Note: the PDK is modified. The flow below ran on ASAP7 with modified .lib files, in which the cells' delays, pin capacitances and power were randomly rescaled. The results are therefore not those of the original ASAP7. The other PDK files (.lef, .gds, wire RC) are unchanged.

[config.mk]
export PLATFORM = asap7
export DESIGN_NAME = pwm_compare_output
export DESIGN_NICKNAME = d
export VERILOG_FILES = /design/src/rtl/pwm_compare_output.sv
export SDC_FILE = /design/constraint.sdc
export NUM_CORES = 1
export LEC_CHECK = 0
export ABC_CLOCK_PERIOD_IN_PS = 540
export BUFFER_PORTS_ARGS = -buffer_cell BUFx4_ASAP7_75t_R
export CORE_MARGIN = 0.75
export CORE_UTILIZATION = 59
export CORNER = TC
export CTS_BUF_LIST = BUFx16f_ASAP7_75t_R
export DETAILED_ROUTE_END_ITERATION = 7
export MAX_ROUTING_LAYER = M5
export PLACE_DENSITY = 0.78
export SLEW_MARGIN = 10
export SYNTH_ARGS = -nofsm -noshare
export SYNTH_HDL_FRONTEND = slang
export SYNTH_SLANG_ARGS = --single-unit
export TC_NLDM_LIB_FILES = /design/modified/asap7sc7p5t_AO_RVT_TT_nldm_211120.lib /design/modified/asap7sc7p5t_INVBUF_RVT_TT_nldm_220122.lib /design/modified/asap7sc7p5t_OA_RVT_TT_nldm_211120.lib /design/modified/asap7sc7p5t_SIMPLE_RVT_TT_nldm_211120.lib /design/modified/asap7sc7p5t_SEQ_RVT_TT_nldm_220123.lib
[constraint.sdc]
# times in ps, capacitances in fF
create_clock -name i_clk -period 540 [get_ports i_clk]
set_input_delay 27 -clock i_clk [delete_from_list [all_inputs] [get_ports i_clk]]
set_output_delay 27 -clock i_clk [all_outputs]
set_load 1 [all_outputs]
[src/rtl/pwm_compare_output.sv]
// PWM compare stage: turns the sine lookup duty value into a single-bit PWM waveform.
// Compare and top are double-buffered in shadow registers that reload only at the
// period wrap, or continuously while the block is disabled. o_wrap strobes once per
// period so the upstream phase accumulator can step.
module pwm_compare_output #(
  parameter int unsigned WIDTH    = 9,
  parameter int unsigned PRESCALE = 1
) (
  input  logic             i_clk,
  input  logic             i_rst_n,
  input  logic             i_enable,
  input  logic [WIDTH-1:0] i_compare,
  input  logic [WIDTH-1:0] i_top,
  output logic             o_pwm,
  output logic             o_wrap
);

  localparam logic [15:0] PreLast = 16'(PRESCALE - 1);

  logic [15:0]      r_pre;
  logic [WIDTH-1:0] r_count;
  logic [WIDTH-1:0] r_top;
  logic [WIDTH-1:0] r_compare;

  logic tick;
  logic at_top;

  // Tick fires on the last clock of each prescale group.
  assign tick   = (r_pre == PreLast);
  assign at_top = (r_count == r_top);

  // Prescaler, period counter, shadow reload and registered outputs.
  always_ff @(posedge i_clk) begin
    if (!i_rst_n) begin
      r_pre     <= '0;
      r_count   <= '0;
      r_top     <= '1;
      r_compare <= '0;
      o_pwm     <= 1'b0;
      o_wrap    <= 1'b0;
    end else if (!i_enable) begin
      // Idle: keep shadows tracking the inputs so the first period uses fresh values.
      r_pre     <= '0;
      r_count   <= '0;
      r_top     <= i_top;
      r_compare <= i_compare;
      o_pwm     <= 1'b0;
      o_wrap    <= 1'b0;
    end else begin
      if (tick) begin
        r_pre <= '0;
        if (at_top) begin
          r_count   <= '0;
          r_top     <= i_top;
          r_compare <= i_compare;
        end else begin
          r_count <= r_count + 1'b1;
        end
      end else begin
        r_pre <= r_pre + 16'd1;
      end
      o_wrap <= tick && at_top;
      o_pwm  <= (r_count < r_compare);
    end
  end

endmodule
[asap7_excerpts/config.mk]
# Excerpt of asap7/config.mk
# The design's config.mk overrides what is set with ?=.
export DONT_USE_CELLS          = *x1p*_ASAP7* *xp*_ASAP7*
export DONT_USE_CELLS          += SDF* ICG*
export PLACE_DENSITY ?= 0.60
export MIN_ROUTING_LAYER       ?= M2
export MIN_CLK_ROUTING_LAYER   ?= M4
export MAX_ROUTING_LAYER       ?= M7
[asap7_excerpts/tech.lef]
# Excerpt of asap7/lef/asap7_tech_1x_201209.lef
LAYER M1
  TYPE ROUTING ;
  DIRECTION VERTICAL ;
  PITCH 0.036 ;
  WIDTH 0.018 ;
END M1
LAYER M2
  TYPE ROUTING ;
  DIRECTION HORIZONTAL ;
  WIDTH 0.018 ;
  PITCH 0.045 0.036 ;
END M2
LAYER M3
  TYPE ROUTING ;
  DIRECTION VERTICAL ;
  PITCH 0.036 ;
  WIDTH 0.018 ;
END M3
LAYER M4
  TYPE ROUTING ;
  DIRECTION HORIZONTAL ;
  PITCH 0.048 ;
  WIDTH 0.024 ;
END M4
LAYER M5
  TYPE ROUTING ;
  DIRECTION VERTICAL ;
  PITCH 0.048 ;
  WIDTH 0.024 ;
END M5
LAYER M6
  TYPE ROUTING ;
  DIRECTION HORIZONTAL ;
  PITCH 0.064 ;
  WIDTH 0.032 ;
END M6
LAYER M7
  TYPE ROUTING ;
  DIRECTION VERTICAL ;
  PITCH 0.064 ;
  WIDTH 0.032 ;
  TYPE ROUTING ;
  DIRECTION VERTICAL ;
END M7
# Excerpt of asap7/lef/asap7sc7p5t_28_R_1x_220121a.lef
SITE asap7sc7p5t
  CLASS CORE ;
  SIZE 0.054 BY 0.270 ;
END asap7sc7p5t
[asap7_excerpts/setRC.tcl]
# Excerpt of asap7/setRC.tcl
# Resistance in kohm and capacitance in fF, per um of wire. Final timing uses extracted values instead.
set_layer_rc -layer M2 -resistance 4.62311E-02 -capacitance 1.84542E-01
set_layer_rc -layer M3 -resistance 3.63251E-02 -capacitance 1.53955E-01
set_layer_rc -layer M4 -resistance 2.03083E-02 -capacitance 1.89434E-01
set_layer_rc -layer M5 -resistance 1.93005E-02 -capacitance 1.71593E-01
set_layer_rc -layer M6 -resistance 1.18619E-02 -capacitance 1.76146E-01
set_layer_rc -layer M7 -resistance 1.25311E-02 -capacitance 1.47030E-01
set_wire_rc -signal -resistance 3.23151E-02 -capacitance 1.73323E-01
set_wire_rc -clock -resistance 5.13971E-02 -capacitance 1.44549E-01
[asap7_excerpts/modified/cells.lib]
/* modified .lib (not the original values) */
/* An excerpt, not the whole library; the values are the modified ones that the flow read. Cells:
   for some kinds of gate, the type with the most total area after synthesis of run 1. Some cells of
   the worst setup path after synthesis of run 1 are included. Some of that path's arcs have their
   delay table, with only the index points near the path's slews and loads. Where several tables fit
   an arc's edges, the slowest sets its delay; tables that set no delay on this path are left out.
   The other tables are samples, cut to their first index points. All files have the units and
   conditions of the first. Other cells, attributes and tables are omitted. */
/* /design/modified/asap7sc7p5t_AO_RVT_TT_nldm_211120.lib (modified) */
library (asap7sc7p5t_AO_RVT_TT_nldm_211120) {
  delay_model : table_lookup;
  capacitive_load_unit (1,ff);
  leakage_power_unit : "1pW";
  time_unit : "1ps";
  voltage_unit : "1V";
  nom_voltage : 0.7;
  lu_table_template (delay_template_7x7_x1) {
    variable_1 : input_net_transition;
    variable_2 : total_output_net_capacitance;
  }
  cell (AO22x1_ASAP7_75t_R) {
    area : 0.13122;
    leakage_power () {
      value : 146.965;
    }
    pin (Y) {
      direction : output;
      function : "(A1 * A2) + (B1 * B2)";
      timing () {
        related_pin : "A1";
        timing_sense : positive_unate;
        timing_type : combinational;
        cell_rise (delay_template_7x7_x1) {
          index_1 ("5, 10, 20");
          index_2 ("0.72, 1.44, 2.88");
          values ( \
            "21.2655, 24.897, 31.2393", \
            "22.4635, 26.0923, 32.4346", \
            "24.7992, 28.4197, 34.7649" \
          );
        }
      }
    }
    pin (A1) {
      direction : input;
      capacitance : 0.380752;
    }
    pin (A2) {
      direction : input;
      capacitance : 0.416748;
    }
    pin (B1) {
      direction : input;
      capacitance : 0.404871;
    }
    pin (B2) {
      direction : input;
      capacitance : 0.431911;
    }
  }
}
/* /design/modified/asap7sc7p5t_INVBUF_RVT_TT_nldm_220122.lib (modified) */
library (asap7sc7p5t_INVBUF_RVT_TT_nldm_211120) {
  lu_table_template (delay_template_7x7_x1) {
    variable_1 : input_net_transition;
    variable_2 : total_output_net_capacitance;
  }
  cell (BUFx2_ASAP7_75t_R) {
    area : 0.0729;
    leakage_power () {
      value : 266.031;
    }
    pin (Y) {
      direction : output;
      function : "A";
      timing () {
        related_pin : "A";
        timing_sense : positive_unate;
        timing_type : combinational;
        cell_rise (delay_template_7x7_x1) {
          index_1 ("5, 10");
          index_2 ("1.44, 2.88, 5.76");
          values ( \
            "21.938, 26.2332, 33.9731", \
            "24.2409, 28.4458, 36.3276" \
          );
        }
      }
    }
    pin (A) {
      direction : input;
      capacitance : 0.480851;
    }
  }
  cell (INVx1_ASAP7_75t_R) {
    area : 0.04374;
    leakage_power () {
      value : 85.9468;
    }
    pin (Y) {
      direction : output;
      function : "!A";
      timing () {
        related_pin : "A";
        timing_sense : negative_unate;
        timing_type : combinational;
        cell_rise (delay_template_7x7_x1) {
          index_1 ("5, 10, 20");
          index_2 ("0.72, 1.44, 2.88");
          values ( \
            "8.91022, 12.6952, 20.0924", \
            "11.2222, 14.9845, 22.3336", \
            "14.9552, 19.6965, 27.3023" \
          );
        }
      }
    }
    pin (A) {
      direction : input;
      capacitance : 0.564134;
    }
  }
}
/* /design/modified/asap7sc7p5t_OA_RVT_TT_nldm_211120.lib (modified) */
library (asap7sc7p5t_OA_RVT_TT_nldm_211120) {
  lu_table_template (delay_template_7x7_x1) {
    variable_1 : input_net_transition;
    variable_2 : total_output_net_capacitance;
  }
  cell (OA211x2_ASAP7_75t_R) {
    area : 0.11664;
    leakage_power () {
      value : 434.142;
    }
    pin (Y) {
      direction : output;
      function : "(A1 * B * C) + (A2 * B * C)";
      timing () {
        related_pin : "A1";
        timing_sense : positive_unate;
        timing_type : combinational;
        cell_rise (delay_template_7x7_x1) {
          index_1 ("5, 10, 20");
          index_2 ("1.44, 2.88, 5.76");
          values ( \
            "25.5282, 29.5909, 36.374", \
            "26.8955, 30.9633, 37.7383", \
            "29.8989, 33.952, 40.707" \
          );
        }
      }
    }
    pin (A1) {
      direction : input;
      capacitance : 0.483211;
    }
    pin (A2) {
      direction : input;
      capacitance : 0.511739;
    }
    pin (B) {
      direction : input;
      capacitance : 0.389874;
    }
    pin (C) {
      direction : input;
      capacitance : 0.400409;
    }
  }
}
/* /design/modified/asap7sc7p5t_SIMPLE_RVT_TT_nldm_211120.lib (modified) */
library (asap7sc7p5t_SIMPLE_RVT_TT_nldm_211120) {
  lu_table_template (delay_template_7x7_x1) {
    variable_1 : input_net_transition;
    variable_2 : total_output_net_capacitance;
  }
  power_lut_template (power_template_7x7_x1) {
    variable_1 : input_transition_time;
    variable_2 : total_output_net_capacitance;
  }
  cell (AND2x2_ASAP7_75t_R) {
    area : 0.08748;
    leakage_power () {
      value : 217.19;
    }
    pin (Y) {
      direction : output;
      function : "(A * B)";
    }
    pin (A) {
      direction : input;
      capacitance : 0.507492;
    }
    pin (B) {
      direction : input;
      capacitance : 0.552638;
    }
  }
  cell (AND2x4_ASAP7_75t_R) {
    area : 0.1458;
    pin (Y) {
      direction : output;
      function : "(A * B)";
      timing () {
        related_pin : "B";
        timing_sense : positive_unate;
        timing_type : combinational;
        cell_rise (delay_template_7x7_x1) {
          index_1 ("10, 20");
          index_2 ("2.88, 5.76");
          values ( \
            "28.654, 33.7379", \
            "33.1955, 38.2664" \
          );
        }
      }
    }
    pin (A) {
      direction : input;
      capacitance : 1.07396;
    }
    pin (B) {
      direction : input;
      capacitance : 1.03574;
    }
  }
  cell (NAND2x1_ASAP7_75t_R) {
    area : 0.08748;
    leakage_power () {
      value : 127.73;
    }
    pin (Y) {
      direction : output;
      function : "(!A) + (!B)";
      timing () {
        related_pin : "A";
        timing_sense : negative_unate;
        timing_type : combinational;
        cell_rise (delay_template_7x7_x1) {
          index_1 ("5, 10");
          index_2 ("0.72, 1.44");
          values ( \
            "8.19791, 10.5396", \
            "9.55307, 11.9717" \
          );
        }
      }
      internal_power () {
        related_pin : "B";
        rise_power (power_template_7x7_x1) {
          index_1 ("5, 10, 20");
          index_2 ("0.72, 1.44, 2.88");
          values ( \
            "0.261758, 0.272171, 0.280604", \
            "0.25146, 0.259619, 0.269055", \
            "0.241273, 0.247481, 0.256883" \
          );
        }
      }
    }
    pin (A) {
      direction : input;
      capacitance : 1.03969;
    }
    pin (B) {
      direction : input;
      capacitance : 1.03985;
    }
  }
  cell (NOR2x1_ASAP7_75t_R) {
    area : 0.08748;
    leakage_power () {
      value : 127.197;
    }
    pin (Y) {
      direction : output;
      function : "(!A * !B)";
      timing () {
        related_pin : "A";
        timing_sense : negative_unate;
        timing_type : combinational;
        cell_rise (delay_template_7x7_x1) {
          index_1 ("5, 10, 20");
          index_2 ("0.72, 1.44, 2.88");
          values ( \
            "10.6356, 13.8507, 20.1845", \
            "12.3586, 15.5991, 21.9659", \
            "15.0944, 18.7002, 25.1011" \
          );
        }
      }
    }
    pin (A) {
      direction : input;
      capacitance : 1.35184;
    }
    pin (B) {
      direction : input;
      capacitance : 1.37319;
    }
  }
  cell (OR3x1_ASAP7_75t_R) {
    area : 0.08748;
    leakage_power () {
      value : 136.325;
    }
    pin (Y) {
      direction : output;
      function : "(A) + (B) + (C)";
      timing () {
        related_pin : "C";
        timing_sense : positive_unate;
        timing_type : combinational;
        cell_fall (delay_template_7x7_x1) {
          index_1 ("20, 40, 80");
          index_2 ("0.72, 1.44");
          values ( \
            "38.9531, 43.4429", \
            "43.563, 48.097", \
            "50.1638, 54.8904" \
          );
        }
      }
    }
    pin (A) {
      direction : input;
      capacitance : 0.597424;
    }
    pin (B) {
      direction : input;
      capacitance : 0.558593;
    }
    pin (C) {
      direction : input;
      capacitance : 0.558881;
    }
  }
  cell (OR5x1_ASAP7_75t_R) {
    area : 0.11664;
    pin (Y) {
      direction : output;
      function : "(A) + (B) + (C) + (D) + (E)";
      timing () {
        related_pin : "E";
        timing_sense : positive_unate;
        timing_type : combinational;
        cell_fall (delay_template_7x7_x1) {
          index_1 ("20, 40, 80");
          index_2 ("2.88, 5.76");
          values ( \
            "75.276, 90.1001", \
            "79.3185, 94.1407", \
            "85.6094, 100.568" \
          );
        }
      }
    }
    pin (A) {
      direction : input;
      capacitance : 0.521828;
    }
    pin (B) {
      direction : input;
      capacitance : 0.474364;
    }
    pin (C) {
      direction : input;
      capacitance : 0.472686;
    }
    pin (D) {
      direction : input;
      capacitance : 0.473322;
    }
    pin (E) {
      direction : input;
      capacitance : 0.511003;
    }
  }
  cell (XOR2x2_ASAP7_75t_R) {
    area : 0.16038;
    leakage_power () {
      value : 323.048;
    }
    pin (Y) {
      direction : output;
      function : "(A * !B) + (!A * B)";
      timing () {
        related_pin : "B";
        timing_sense : negative_unate;
        timing_type : combinational;
        when : "A";
        cell_rise (delay_template_7x7_x1) {
          index_1 ("10, 20");
          index_2 ("1.44, 2.88, 5.76");
          values ( \
            "31.8757, 35.4009, 41.4365", \
            "35.0976, 38.6224, 44.676" \
          );
        }
      }
      internal_power () {
        related_pin : "B";
        when : "!A";
        rise_power (power_template_7x7_x1) {
          index_1 ("5, 10, 20");
          index_2 ("1.44, 2.88");
          values ( \
            "0.245593, 0.253274", \
            "0.242117, 0.250222", \
            "0.23866, 0.245877" \
          );
        }
      }
    }
    pin (A) {
      direction : input;
      capacitance : 1.03134;
    }
    pin (B) {
      direction : input;
      capacitance : 1.08867;
    }
  }
}
/* /design/modified/asap7sc7p5t_SEQ_RVT_TT_nldm_220123.lib (modified) */
library (asap7sc7p5t_SEQ_RVT_TT_nldm_220123) {
  lu_table_template (delay_template_7x7) {
    variable_1 : input_net_transition;
    variable_2 : total_output_net_capacitance;
  }
  power_lut_template (passive_power_template_7x1) {
    variable_1 : input_transition_time;
  }
  cell (DFFHQNx1_ASAP7_75t_R) {
    area : 0.2916;
    leakage_power () {
      value : 528.395;
    }
    pin (QN) {
      direction : output;
      function : "IQN";
      timing () {
        related_pin : "CLK";
        timing_sense : non_unate;
        timing_type : rising_edge;
        cell_fall (delay_template_7x7) {
          index_1 ("5, 10, 20");
          index_2 ("2.88, 5.76, 11.52");
          values ( \
            "72.5022, 87.7866, 113.163", \
            "74.6402, 89.9251, 115.296", \
            "78.6638, 93.9524, 119.332" \
          );
        }
      }
    }
    pin (CLK) {
      direction : input;
      capacitance : 0.469989;
      internal_power () {
        when : "(!D * !QN)";
        fall_power (passive_power_template_7x1) {
          index_1 ("5, 10");
          values ( \
            "0.539407, 0.536181" \
          );
        }
      }
    }
    pin (D) {
      direction : input;
      capacitance : 0.553234;
    }
    ff (IQN,IQNN) {
      clocked_on : "CLK";
      next_state : "!D";
    }
  }
}
(results with the modified .lib)
### Yosys cells after proc, flatten, opt, wreduce, memory -nomap -nowiden

Cells that the tools add are included.

* bits in registers: 45
* latch bits: 0
* memory bits (writable): 0
* bits in read-only memories: 0
* memories: 0

* add/subtract/negate cells: 2
* $mul: 0
* divide/modulo/power cells: 0
* magnitude comparators: 1
* eq/ne operators: 3
* shift-type cells: 0
* muxes and demuxes: 7
* bitwise gates (word level): 2
* reduce and logical (&&, ||, !) cells: 5

Operators with widths (count)
* $mux W9: 7
* $add A16 B1 Y16 const B: 1
* $logic_not A16 Y1: 1
* $add A9 B1 Y9 const B: 1
* $eq A9 B9 Y1: 1
* $lt A9 B9 Y1: 1
* $ne A2 B1 Y1 const B: 2
* $reduce_and A2 Y1: 2
* $reduce_or A3 Y1: 1
* $not A1 Y1: 2
* $logic_and A1 B1 Y1: 1

### Depth between registers and ports, before layout

Gate-level depths: netlist of run 1.

* depth in word-level cells: 4
* gate-level depth with buffers: 9

### Worst setup path after synthesis of run 1

Ideal clock, no wire load.

* kind: reg-to-reg
* start: register r_pre[0]
* end: register r_pre[15]
* library setup time: 24.7 ps
* arrival: 427.5 ps
* data required time: 515.3 ps
* setup slack: 87.8 ps
* stages on the path, launching flop included: 7
* buffers on the path: 0
* clock period less this slack: 452.2 ps
* cell sequence: DFFHQNx1 > OR5x1 > OR5x1 > OR5x1 > OR3x1 > XOR2x2 > AND2x4

* cells in the longest elaborated chain, start to end: 2
* elaborated cells between the ends (all ways): 3
* classes of those cells: 1 x add/sub; 2 x reduce/logical

RTL lines
* from (decl): RTL line 20 `logic [15:0] r_pre;`
* from (signal assigned): RTL line 60 `r_pre <= r_pre + 16'd1;`
* branches (longest 2 deep; another with $add A16 B1 Y16)

Parallel ways; which one is timed is not known.
A chain may end at the register's enable or synchronous reset.

### Worst setup path in the final report of run 1

Same ends and word-level chain as after synthesis.

### The excerpt's cells in the synthesized netlist of run 1

Cells by type
* DFFHQNx1: count 45, area of all instances 13.122 um^2
* NAND2x1: count 27, area of all instances 2.362 um^2
* XOR2x2: count 14, area of all instances 2.245 um^2
* AND2x2: count 16, area of all instances 1.400 um^2
* OA211x2: count 12, area of all instances 1.400 um^2
* NOR2x1: count 11, area of all instances 0.962 um^2
* OR3x1: count 10, area of all instances 0.875 um^2
* BUFx2: count 11, area of all instances 0.802 um^2
* OR5x1: count 5, area of all instances 0.583 um^2
* INVx1: count 11, area of all instances 0.481 um^2
* AO22x1: count 3, area of all instances 0.394 um^2
* AND2x4: count 1, area of all instances 0.146 um^2
* types not in the excerpt (8): count 56, area of all instances 5.745 um^2
* total: count 222, area of all instances 30.516 um^2

### Worst setup path after synthesis of run 1, arc by arc

Ideal clock, no wire load.

* kind: reg-to-reg
* launch clock arrival: 0.0 ps

Arcs
* DFFHQNx1: pins CLK to QN, transitions rise to fall, slew at the input 0.0 ps, fanout 6, load 4.31 fF, cell delay 77.9 ps
* OR5x1: pins A to Y, transitions fall to fall, slew at the input 54.1 ps, fanout 5, load 3.20 fF, cell delay 76.7 ps
* OR5x1: pins E to Y, transitions fall to fall, slew at the input 42.5 ps, fanout 5, load 3.66 fF, cell delay 83.7 ps
* OR5x1: pins E to Y, transitions fall to fall, slew at the input 45.9 ps, fanout 4, load 3.58 fF, cell delay 83.8 ps
* OR3x1: pins C to Y, transitions fall to fall, slew at the input 45.2 ps, fanout 1, load 1.08 fF, cell delay 46.7 ps
* XOR2x2: pins B to Y, transitions fall to rise, slew at the input 19.1 ps, fanout 1, load 1.03 fF, cell delay 33.8 ps
* AND2x4: pins B to Y, transitions rise to rise, slew at the input 10.4 ps, fanout 1, load 0.55 fF, cell delay 24.7 ps

* arrival: 427.5 ps
* data required time: 515.3 ps
* setup slack: 87.8 ps

(results with the modified .lib)
==> results.ini, run 1 <==
[run_status]
result_of_the_run=finished, final reports clean

[power]
vdd.ir_drop.worst_v=0.00256
swShare_pct=22.2
combinationalPowerShare_pct=9.3
power.share.sequential_pct=46.2
power.share.clock_pct=44.5
total_leakage_power_nw=61.7
power_report.internal_total_mw=0.165
cellPowerDensity_nw_per_um2=6000
post-layout-total-power_mw=0.212
p_switching_mw=0.0471

[timing]
highest_attainable_clock_frequency_mhz=2140
period_minus_slack_ps=467
holdWs_ps=11.0
grt_setup_unrepaired=no
post-route-period-util_pct=86.5
drv_slew=0
setup_skew_ps=3.37
final_critical_path_setup_slack_ps=72.8
relSlewSlack_pct=47.4
worst_slew_pin_tran_ps=168
hold_viol=0
setup_violations=0
setup-tns-final_ps=0

[hold_path]
min_path_type=primary input to flop

[worst_setup_path]
timing.critical_path.slowest_stage_cell=OR5x1
cpPeakStageDelay_ps=88
path_cells=OR5x1, OR5x1, OR5x1, OR3x1, XOR2x2, AND2x4
worstSetupStartpointType=flop
timing.critical_path.to_type=flop
critical-path-top-delay-family=simple AND/OR/NAND/NOR gates
required_ps=578
timing.critical_path.buf_inv=0
crit_path_frequent_cell=OR5x1
worstPathArrival_ps=505
path_max_fanout=6
path_class=flop to flop

[layout]
drive_gt1_share_pct=36.4
final_util_pct=70.1
filler_free_cell_count_of_the_finished_design=294
design_area_um2=35.4
n_antenna_cell=0
layout-area-overhead-vs-synth_pct=15.9
nNetsFinal=262

[clock_network]
clk_transition_reported_paths_ps=14
ctsRootBufferMaster=BUFx16f
postCtsSetupRepairBufs=0
number_of_h_tree_levels=2
cts-root-to-sink-buffers=2
hold_buffers=0
tritoncts=done
clock_sinks=45
tritoncts.num_buffers=5
cts_resized=0
insertion_delay_ps=52

[synthesis]
post-synth-top-count-cell=DFFHQNx1
synth-compound-area-share_pct=12.5
netlist.area_leader.share_pct=43.0
ys_dominant_reg_cell=DFFHQNx1
yosysWarnings=1
post-synth-top-area-cell=DFFHQNx1
syn_avg_cell_area_um2=0.137
synth-seq-cells=45
synth_cells=222
synth.area.top_cells=DFFHQNx1 (43%), NAND2x1 (7.7%), XOR2x2 (7.4%), AND2x2 (4.6%), OA211x2 (4.6%)
seq_area_frac_synth_pct=43.0
post_synth_and_or_nand_nor_area_fraction_pct=32.4
ys_top_cells_by_count=DFFHQNx1 (45), NAND2x1 (27), AND2x2 (16), AND3x1 (14), XOR2x2 (14)
async_flop_share_pct=0
synth_comb_area_leader=simple AND/OR/NAND/NOR gates
postSynthNetCount=243
fraction_of_synthesized_cell_area_in_xor_and_xnor_cells_pct=7.88
post_synth_instance_area_um2=30.5
synthDistinctLibCells=20
yosys.area_share.adder_pct=0

[routing]
remaining_design_rule_violation_count=0
avgViaCountPerCell=6.46
first_pass_iters=4
first_iter_violations=54
drt_wl_total_um=467
post_drt_wl_per_cell_um=1.59
via_count=1898
antenna_violating_nets_post_route=0

[placement]
half_perimeter_wire_length_of_the_detailed_placement_result_um=336
gp_routability_congestion=0.576
detailed_place.area_um2=33.6
dp_slack_ps=67.1
placed_cells=286
numPortBuffers=22

[grt]
largest_net_degree_at_the_start_of_global_routing=39
gr-total-overflow=0
grt_pass1_wl_um=780
grt_pass1_vias=1913
grtUsageTotal_pct=10.3

[die]
die_width_um=8.69
ios=23
initial_core_util_pct=60.5
dieArea_um2=75.5
dieHeight_um=8.69
placeableCoreArea_um2=50.4
core.rowCount=26

[job]
cap_viol_max_count=0

## cells by family (layout without fill, tap and decap cells)
family / count (synthesis) / count (layout)
flops: 45 / 45
xor+xnor: 15 / 15
compound gates: 32 / 32
buf+inv: 22 / 42
simple gates: 108 / 108
## sequential cells by signal, summed over array words and instances, names as in the netlist
name       cells
o_pwm          1
r_pre         16
r_count        9
o_wrap         1
r_top          9
r_compare      9
## power by group through the flow
stage | registers [mW] | clock network, mW | logic, mW
2_1_floorplan | 0.100 | 0 | 0.0150
3_3_place_gp | 0.101 | 0 | 0.0192
3_5_place_dp | 0.101 | 0 | 0.0197
4_1_cts | 0.0981 | 0.0952 | 0.0197
5_1_grt | 0.0981 | 0.0980 | 0.0205
6_report | 0.0980 | 0.0943 | 0.0197
## per-layer routing
layer	wire, um	share of wire [%]	up-vias	track usage (%)
M1	-	-	802	-
M7	0	0	-	-
M3	228	49	70	15.7
M2	197	42	1008	17.5
M4	26	5.6	18	2.33
M5	14	3.0	0	2.90
M6	0	0	0	-
## path summary, 6_finish.rpt
kind / startpoint / end / slack [ps] / cells past startpoint
worst max-delay path: r_pre[0]$_SDFF_PP0_ / r_pre[15]$_SDFF_PP0_ / 73 / 6
worst min-delay path: i_top[2] / r_top[2]$_SDFFE_PN1P_ / 11 / 3
worst max register to register: r_pre[0]$_SDFF_PP0_ / r_pre[15]$_SDFF_PP0_ / 73 / 6
worst min register to register: r_pre[8]$_SDFF_PP0_ / r_pre[8]$_SDFF_PP0_ / 85 / 2
## cell usage in the layout, fill, tap and decap left out, drive strengths merged, types with 4 or more instances in the layout
cell type and count:
OR4 4, BUF 28, NAND2 27, OR5 5
OR2 8, OA211 12, AND4 12, INV 14
DFFHQN 45, NOR2 11, XOR2 14, OAI21 11
AND3 14, AND2 17, OR3 10
## area by class of cell
| class | instances | area, um2 |
|---|---|---|
| Inverter | 11 | 0.481 |
| Sequential cell | 45 | 13.1 |
| Tap cell | 52 | 1.52 |
| Multi-Input combinational cell | 155 | 16.1 |
| Clock buffer | 5 | 1.60 |
| Clock inverter | 3 | 0.190 |
| Timing Repair Buffer | 23 | 2.33 |
| Fill cell | 247 | 15.1 |
## tightest hold or removal path, stage by stage
cell and delay, ps:
BUFx4 29, NOR2x1 14, OAI21x1 9
Power figures use the tool's default switching activity.
==> inputs of run 2 (changes only) <==
CORE_MARGIN = 1.5   (was 0.75)
CORE_UTILIZATION = 55   (was 59)
PLACE_DENSITY = 0.74   (was 0.78)
(results with the modified .lib)
==> results.ini, run 2 (synthesis gave the netlist of run 1 again) <==
[run_status]
result_of_the_run=finished, final reports clean

[clock_network]
clock_sinks=45
cts_resized=0
insertion_delay_ps=52
postCtsSetupRepairBufs=0
number_of_h_tree_levels=2
tritoncts=done
clk_transition_reported_paths_ps=14
ctsRootBufferMaster=BUFx16f
hold_buffers=0
tritoncts.num_buffers=5
cts-root-to-sink-buffers=2

[power]
power.share.clock_pct=44.5
swShare_pct=22.2
power.share.sequential_pct=46.2
total_leakage_power_nw=61.9
combinationalPowerShare_pct=9.2
cellPowerDensity_nw_per_um2=5970
p_switching_mw=0.0471
vdd.ir_drop.worst_v=0.00171
power_report.internal_total_mw=0.165

[routing]
antenna_violating_nets_post_route=0
first_pass_iters=2
via_count=1911
drt_wl_total_um=453
remaining_design_rule_violation_count=0
m3_length_um=207
wl_m4_um=31
wl_m2_um=199
avgViaCountPerCell=6.46
first_iter_violations=42
post_drt_wl_per_cell_um=1.53

[worst_setup_path]
worstSetupStartpointType=flop
worstPathArrival_ps=505
timing.critical_path.to_type=flop
required_ps=577
path_class=flop to flop
path_max_fanout=6

[timing]
post-route-period-util_pct=86.5
period_minus_slack_ps=467
grt_setup_unrepaired=no
setup-tns-final_ps=0
drv_slew=0
setup_violations=0
hold_viol=0
relSlewSlack_pct=48.1
setup_skew_ps=3.61
worst_slew_pin_tran_ps=166
final_critical_path_setup_slack_ps=72.7
highest_attainable_clock_frequency_mhz=2140

[die]
ios=23
dieHeight_um=10.4
initial_core_util_pct=56.6
placeableCoreArea_um2=53.9
core.rowCount=27
dieArea_um2=109
die_width_um=10.4

[placement]
half_perimeter_wire_length_of_the_detailed_placement_result_um=326
numPortBuffers=22
gp_routability_congestion=0.531
detailed_place.area_um2=33.7
dp_slack_ps=68.4

[layout]
final.fill_count=282
mostFrequentLayoutCell=DFFHQNx1
nNetsFinal=262
final_util_pct=65.8
final_cell_mix=DFFHQNx1 (45), NAND2x1 (27), BUFx4 (22)
design_area_um2=35.5
n_antenna_cell=0
drive_gt1_share_pct=36.8
layout-area-overhead-vs-synth_pct=16.2
flip_flop_count_of_the_largest_register_all_copies_and_words_added=16
largest-register=r_pre

[job]
cap_viol_max_count=0

[grt]
gr-total-overflow=0
top_usage_layer=M2
use_m2_pct=11.7
grtUsageTotal_pct=6.79
grt_pass1_vias=1795
grt_pass1_wl_um=755
largest_net_degree_at_the_start_of_global_routing=31
m3_usage_pct=9.95
grt.m4_usage_pct=2.01

[hold_path]
min_path_type=primary input to flop

## run 2: cell count changes in the layout (fill, tap and decap cells not counted)
cell | previous run | this run
INVx2 | 0 | 2
BUFx3 | 1 | 0
BUFx6f | 0 | 1
INVx1 | 12 | 11
INVx3 | 2 | 1
## run 2: layout make-up
type | count | area [um2] | share of cell area [%]
Clock buffer | 5 | 1.60 | 4.52
Clock inverter | 3 | 0.190 | 0.534
Inverter | 11 | 0.481 | 1.36
Multi-Input combinational cell | 155 | 16.1 | 45.4
Sequential cell | 45 | 13.1 | 37.0
Tap cell | 54 | 1.57 | 4.44
Timing Repair Buffer | 23 | 2.39 | 6.74
## run 2: per-layer routing
metal | vias up | part of all wire, %
M3 | 68 | 46
M7 | - | 0
M4 | 18 | 6.8
M1 | 802 | -
M5 | 0 | 3.3
M2 | 1023 | 44
M6 | 0 | 0
## run 2: through the flow
| step | hold slack, ps | std cells | power (mW) |
|---|---|---|---|
| floorplan | 32.0 | 222 | 0.115 |
| detailed placement | 67.8 | 288 | 0.120 |
| global placement | 67.4 | 288 | 0.120 |
| finish | 12.0 | 296 | 0.212 |
| global route | 10.9 | 296 | 0.217 |
| CTS | 11.2 | 296 | 0.213 |
## run 2: worst max-delay path: stages (launching register included)
cell      delay [ps]
DFFHQNx1          87
OR5x1             82
OR5x1             86
OR5x1             88
OR3x1             49
XOR2x2            34
AND2x4            25
## run 2: final timing paths
check	slack [ps]	cells past startpoint	from	endpoint
setup / recovery	73	6	r_pre[0]$_SDFF_PP0_	r_pre[15]$_SDFF_PP0_
hold / removal	12	3	i_top[4]	r_top[4]$_SDFFE_PN1P_
setup reg to reg	73	6	r_pre[0]$_SDFF_PP0_	r_pre[15]$_SDFF_PP0_
hold reg to reg	84	2	r_pre[12]$_SDFF_PP0_	r_pre[12]$_SDFF_PP0_
## run 2: power groups by stage
| stage | logic, mW | registers [mW] | clock network, mW |
|---|---|---|---|
| after floorplan | 0.0150 | 0.100 | 0 |
| after global placement | 0.0196 | 0.101 | 0 |
| after detailed placement | 0.0197 | 0.101 | 0 |
| after CTS | 0.0197 | 0.0981 | 0.0952 |
| after global routing | 0.0205 | 0.0980 | 0.0988 |
| final | 0.0196 | 0.0980 | 0.0943 |
==> inputs of run 3 (changes only) <==
ABC_CLOCK_PERIOD_IN_PS = 470   (was 540)
clock period = 470 ps   (was 540 ps; I/O delays follow)
(results with the modified .lib)
==> results.ini, run 3 (synthesis gave the netlist of run 1 again) <==
[run_status]
result_of_the_run=finished, final reports clean

[grt]
grt.m4_usage_pct=2.12
largest_net_degree_at_the_start_of_global_routing=31
grt_pass1_wl_um=782
grt_pass1_vias=1826
top_usage_layer=M2
use_m2_pct=13.0
gr-total-overflow=0
m3_usage_pct=9.38
grtUsageTotal_pct=6.97

[die]
ios=23
die_width_um=10.4
dieArea_um2=109
core.rowCount=27
initial_core_util_pct=56.6
placeableCoreArea_um2=53.9
dieHeight_um=10.4

[power]
vdd.ir_drop.worst_v=0.00214
cellPowerDensity_nw_per_um2=6770
post-layout-total-power_mw=0.244
total_leakage_power_nw=64.4

[clock_network]
insertion_delay_ps=52
postCtsSetupRepairBufs=0
hold_buffers=0
number_of_h_tree_levels=2
tritoncts.num_buffers=5
clk_transition_reported_paths_ps=14
ctsRootBufferMaster=BUFx16f
cts-root-to-sink-buffers=2
tritoncts=done
clock_sinks=45
cts_resized=0

[worst_setup_path]
required_ps=504
path_class=flop to flop
r2r_slack_ps=44
critical_path.reg2reg.endpoint=r_pre[12]$_SDFF_PP0_
register_to_register_path_depth=7
path_max_fanout=5
worstSetupStartpointType=flop
timing.critical_path.to_type=flop
critical_path.reg2reg.startpoint=r_pre[1]$_SDFF_PP0_
worstPathArrival_ps=460

[routing]
first_pass_iters=2
remaining_design_rule_violation_count=0
first_iter_violations=18
antenna_violating_nets_post_route=0
post_drt_wl_per_cell_um=1.54
via_count=1948
avgViaCountPerCell=6.45
drt_wl_total_um=465

[job]
cap_viol_max_count=0

[hold_path]
origin_of_the_worst_min_delay_path=i_top[7]
hold-path-endpoint=r_top[7]$_SDFFE_PN1P_
min_path_type=primary input to flop
whs_path_cells=3

[timing]
setup_skew_ps=3.88
period_minus_slack_ps=426
drv_slew=0
setup-tns-final_ps=0
hold_viol=0
setup_violations=0
highest_attainable_clock_frequency_mhz=2350
post-route-period-util_pct=90.6
holdWs_ps=7.49
grt_setup_unrepaired=no
worst_slew_pin_tran_ps=169
relSlewSlack_pct=47.1

[placement]
placed_cells=294
numPortBuffers=22
gp_routability_congestion=0.521
half_perimeter_wire_length_of_the_detailed_placement_result_um=334

[layout]
flip_flop_count_of_the_largest_register_all_copies_and_words_added=16
drive_gt1_share_pct=38.3
n_antenna_cell=0
layout-area-overhead-vs-synth_pct=18.2
filler_free_cell_count_of_the_finished_design=302
mostFrequentLayoutCell=DFFHQNx1
final_cell_mix=DFFHQNx1 (45), NAND2x1 (27), BUFx4 (22)
largest-register=r_pre
nNetsFinal=268

[run 3: changes by cell type in the layout (fill, tap and decap cells not counted), sizes merged]
cell,before,now
BUF,28,34
[run 3: per-layer routing]
metal / vias up / routed length [um]
M7: - / 0
M6: 0 / 0
M5: 0 / 18
M4: 17 / 30
M3: 62 / 198
M2: 1055 / 218
M1: 814 / -
[run 3: worst max-delay path by stage]
stage,from,to,slack (ps)
6_report,r_pre[1]$_SDFF_PP0_,r_pre[12]$_SDFF_PP0_,44
5_1_grt,r_pre[1]$_SDFF_PP0_,r_pre[14]$_SDFF_PP0_,37
4_1_cts,r_pre[1]$_SDFF_PP0_,r_pre[15]$_SDFF_PP0_,49
3_5_place_dp,r_pre[1]$_SDFF_PP0_,r_pre[15]$_SDFF_PP0_,44
3_3_place_gp,r_pre[1]$_SDFF_PP0_,r_pre[15]$_SDFF_PP0_,51
2_1_floorplan,r_pre[0]$_SDFF_PP0_,r_pre[15]$_SDFF_PP0_,18
[run 3: through the flow]
| stage | worst slack (ps) | instance area (um2) | utilization (%) |
|---|---|---|---|
| 2_1_floorplan | 17.8 | 30.5 | - |
| 3_3_place_gp | 51.4 | 34.3 | 63.5 |
| 3_5_place_dp | 44.3 | 34.3 | 63.5 |
| 4_1_cts | 48.9 | 36.1 | 66.9 |
| 5_1_grt | 37.3 | 36.1 | 66.9 |
| 6_report | 44.2 | 36.1 | 66.9 |
[run 3: cell type report]
type                    instances  area (um2)
fillers                       290        17.9
multi-input cells             155        16.1
flip-flops and latches         45        13.1
repair buffers                 29        2.97
clock buffers                   5        1.60
well taps                      54        1.57
inverters                      11       0.481
clock inverters                 3       0.190
[run 3: where the power goes]
| group | switching, mW | internal (mW) | leakage [nW] |
|---|---|---|---|
| clock network | 0.0429 | 0.0656 | 5.29 |
| registers | 0.00240 | 0.110 | 22.9 |
| logic | 0.00923 | 0.0137 | 36.2 |
[run 3: worst max-delay path, stage by stage (launching register included)]
cell and delay [ps]:
DFFHQNx1 85, OR5x1 83, OR5x1 71, BUFx3 35, OR3x1 48, OR2x2 39, NAND2x1 9, AND3x1 37
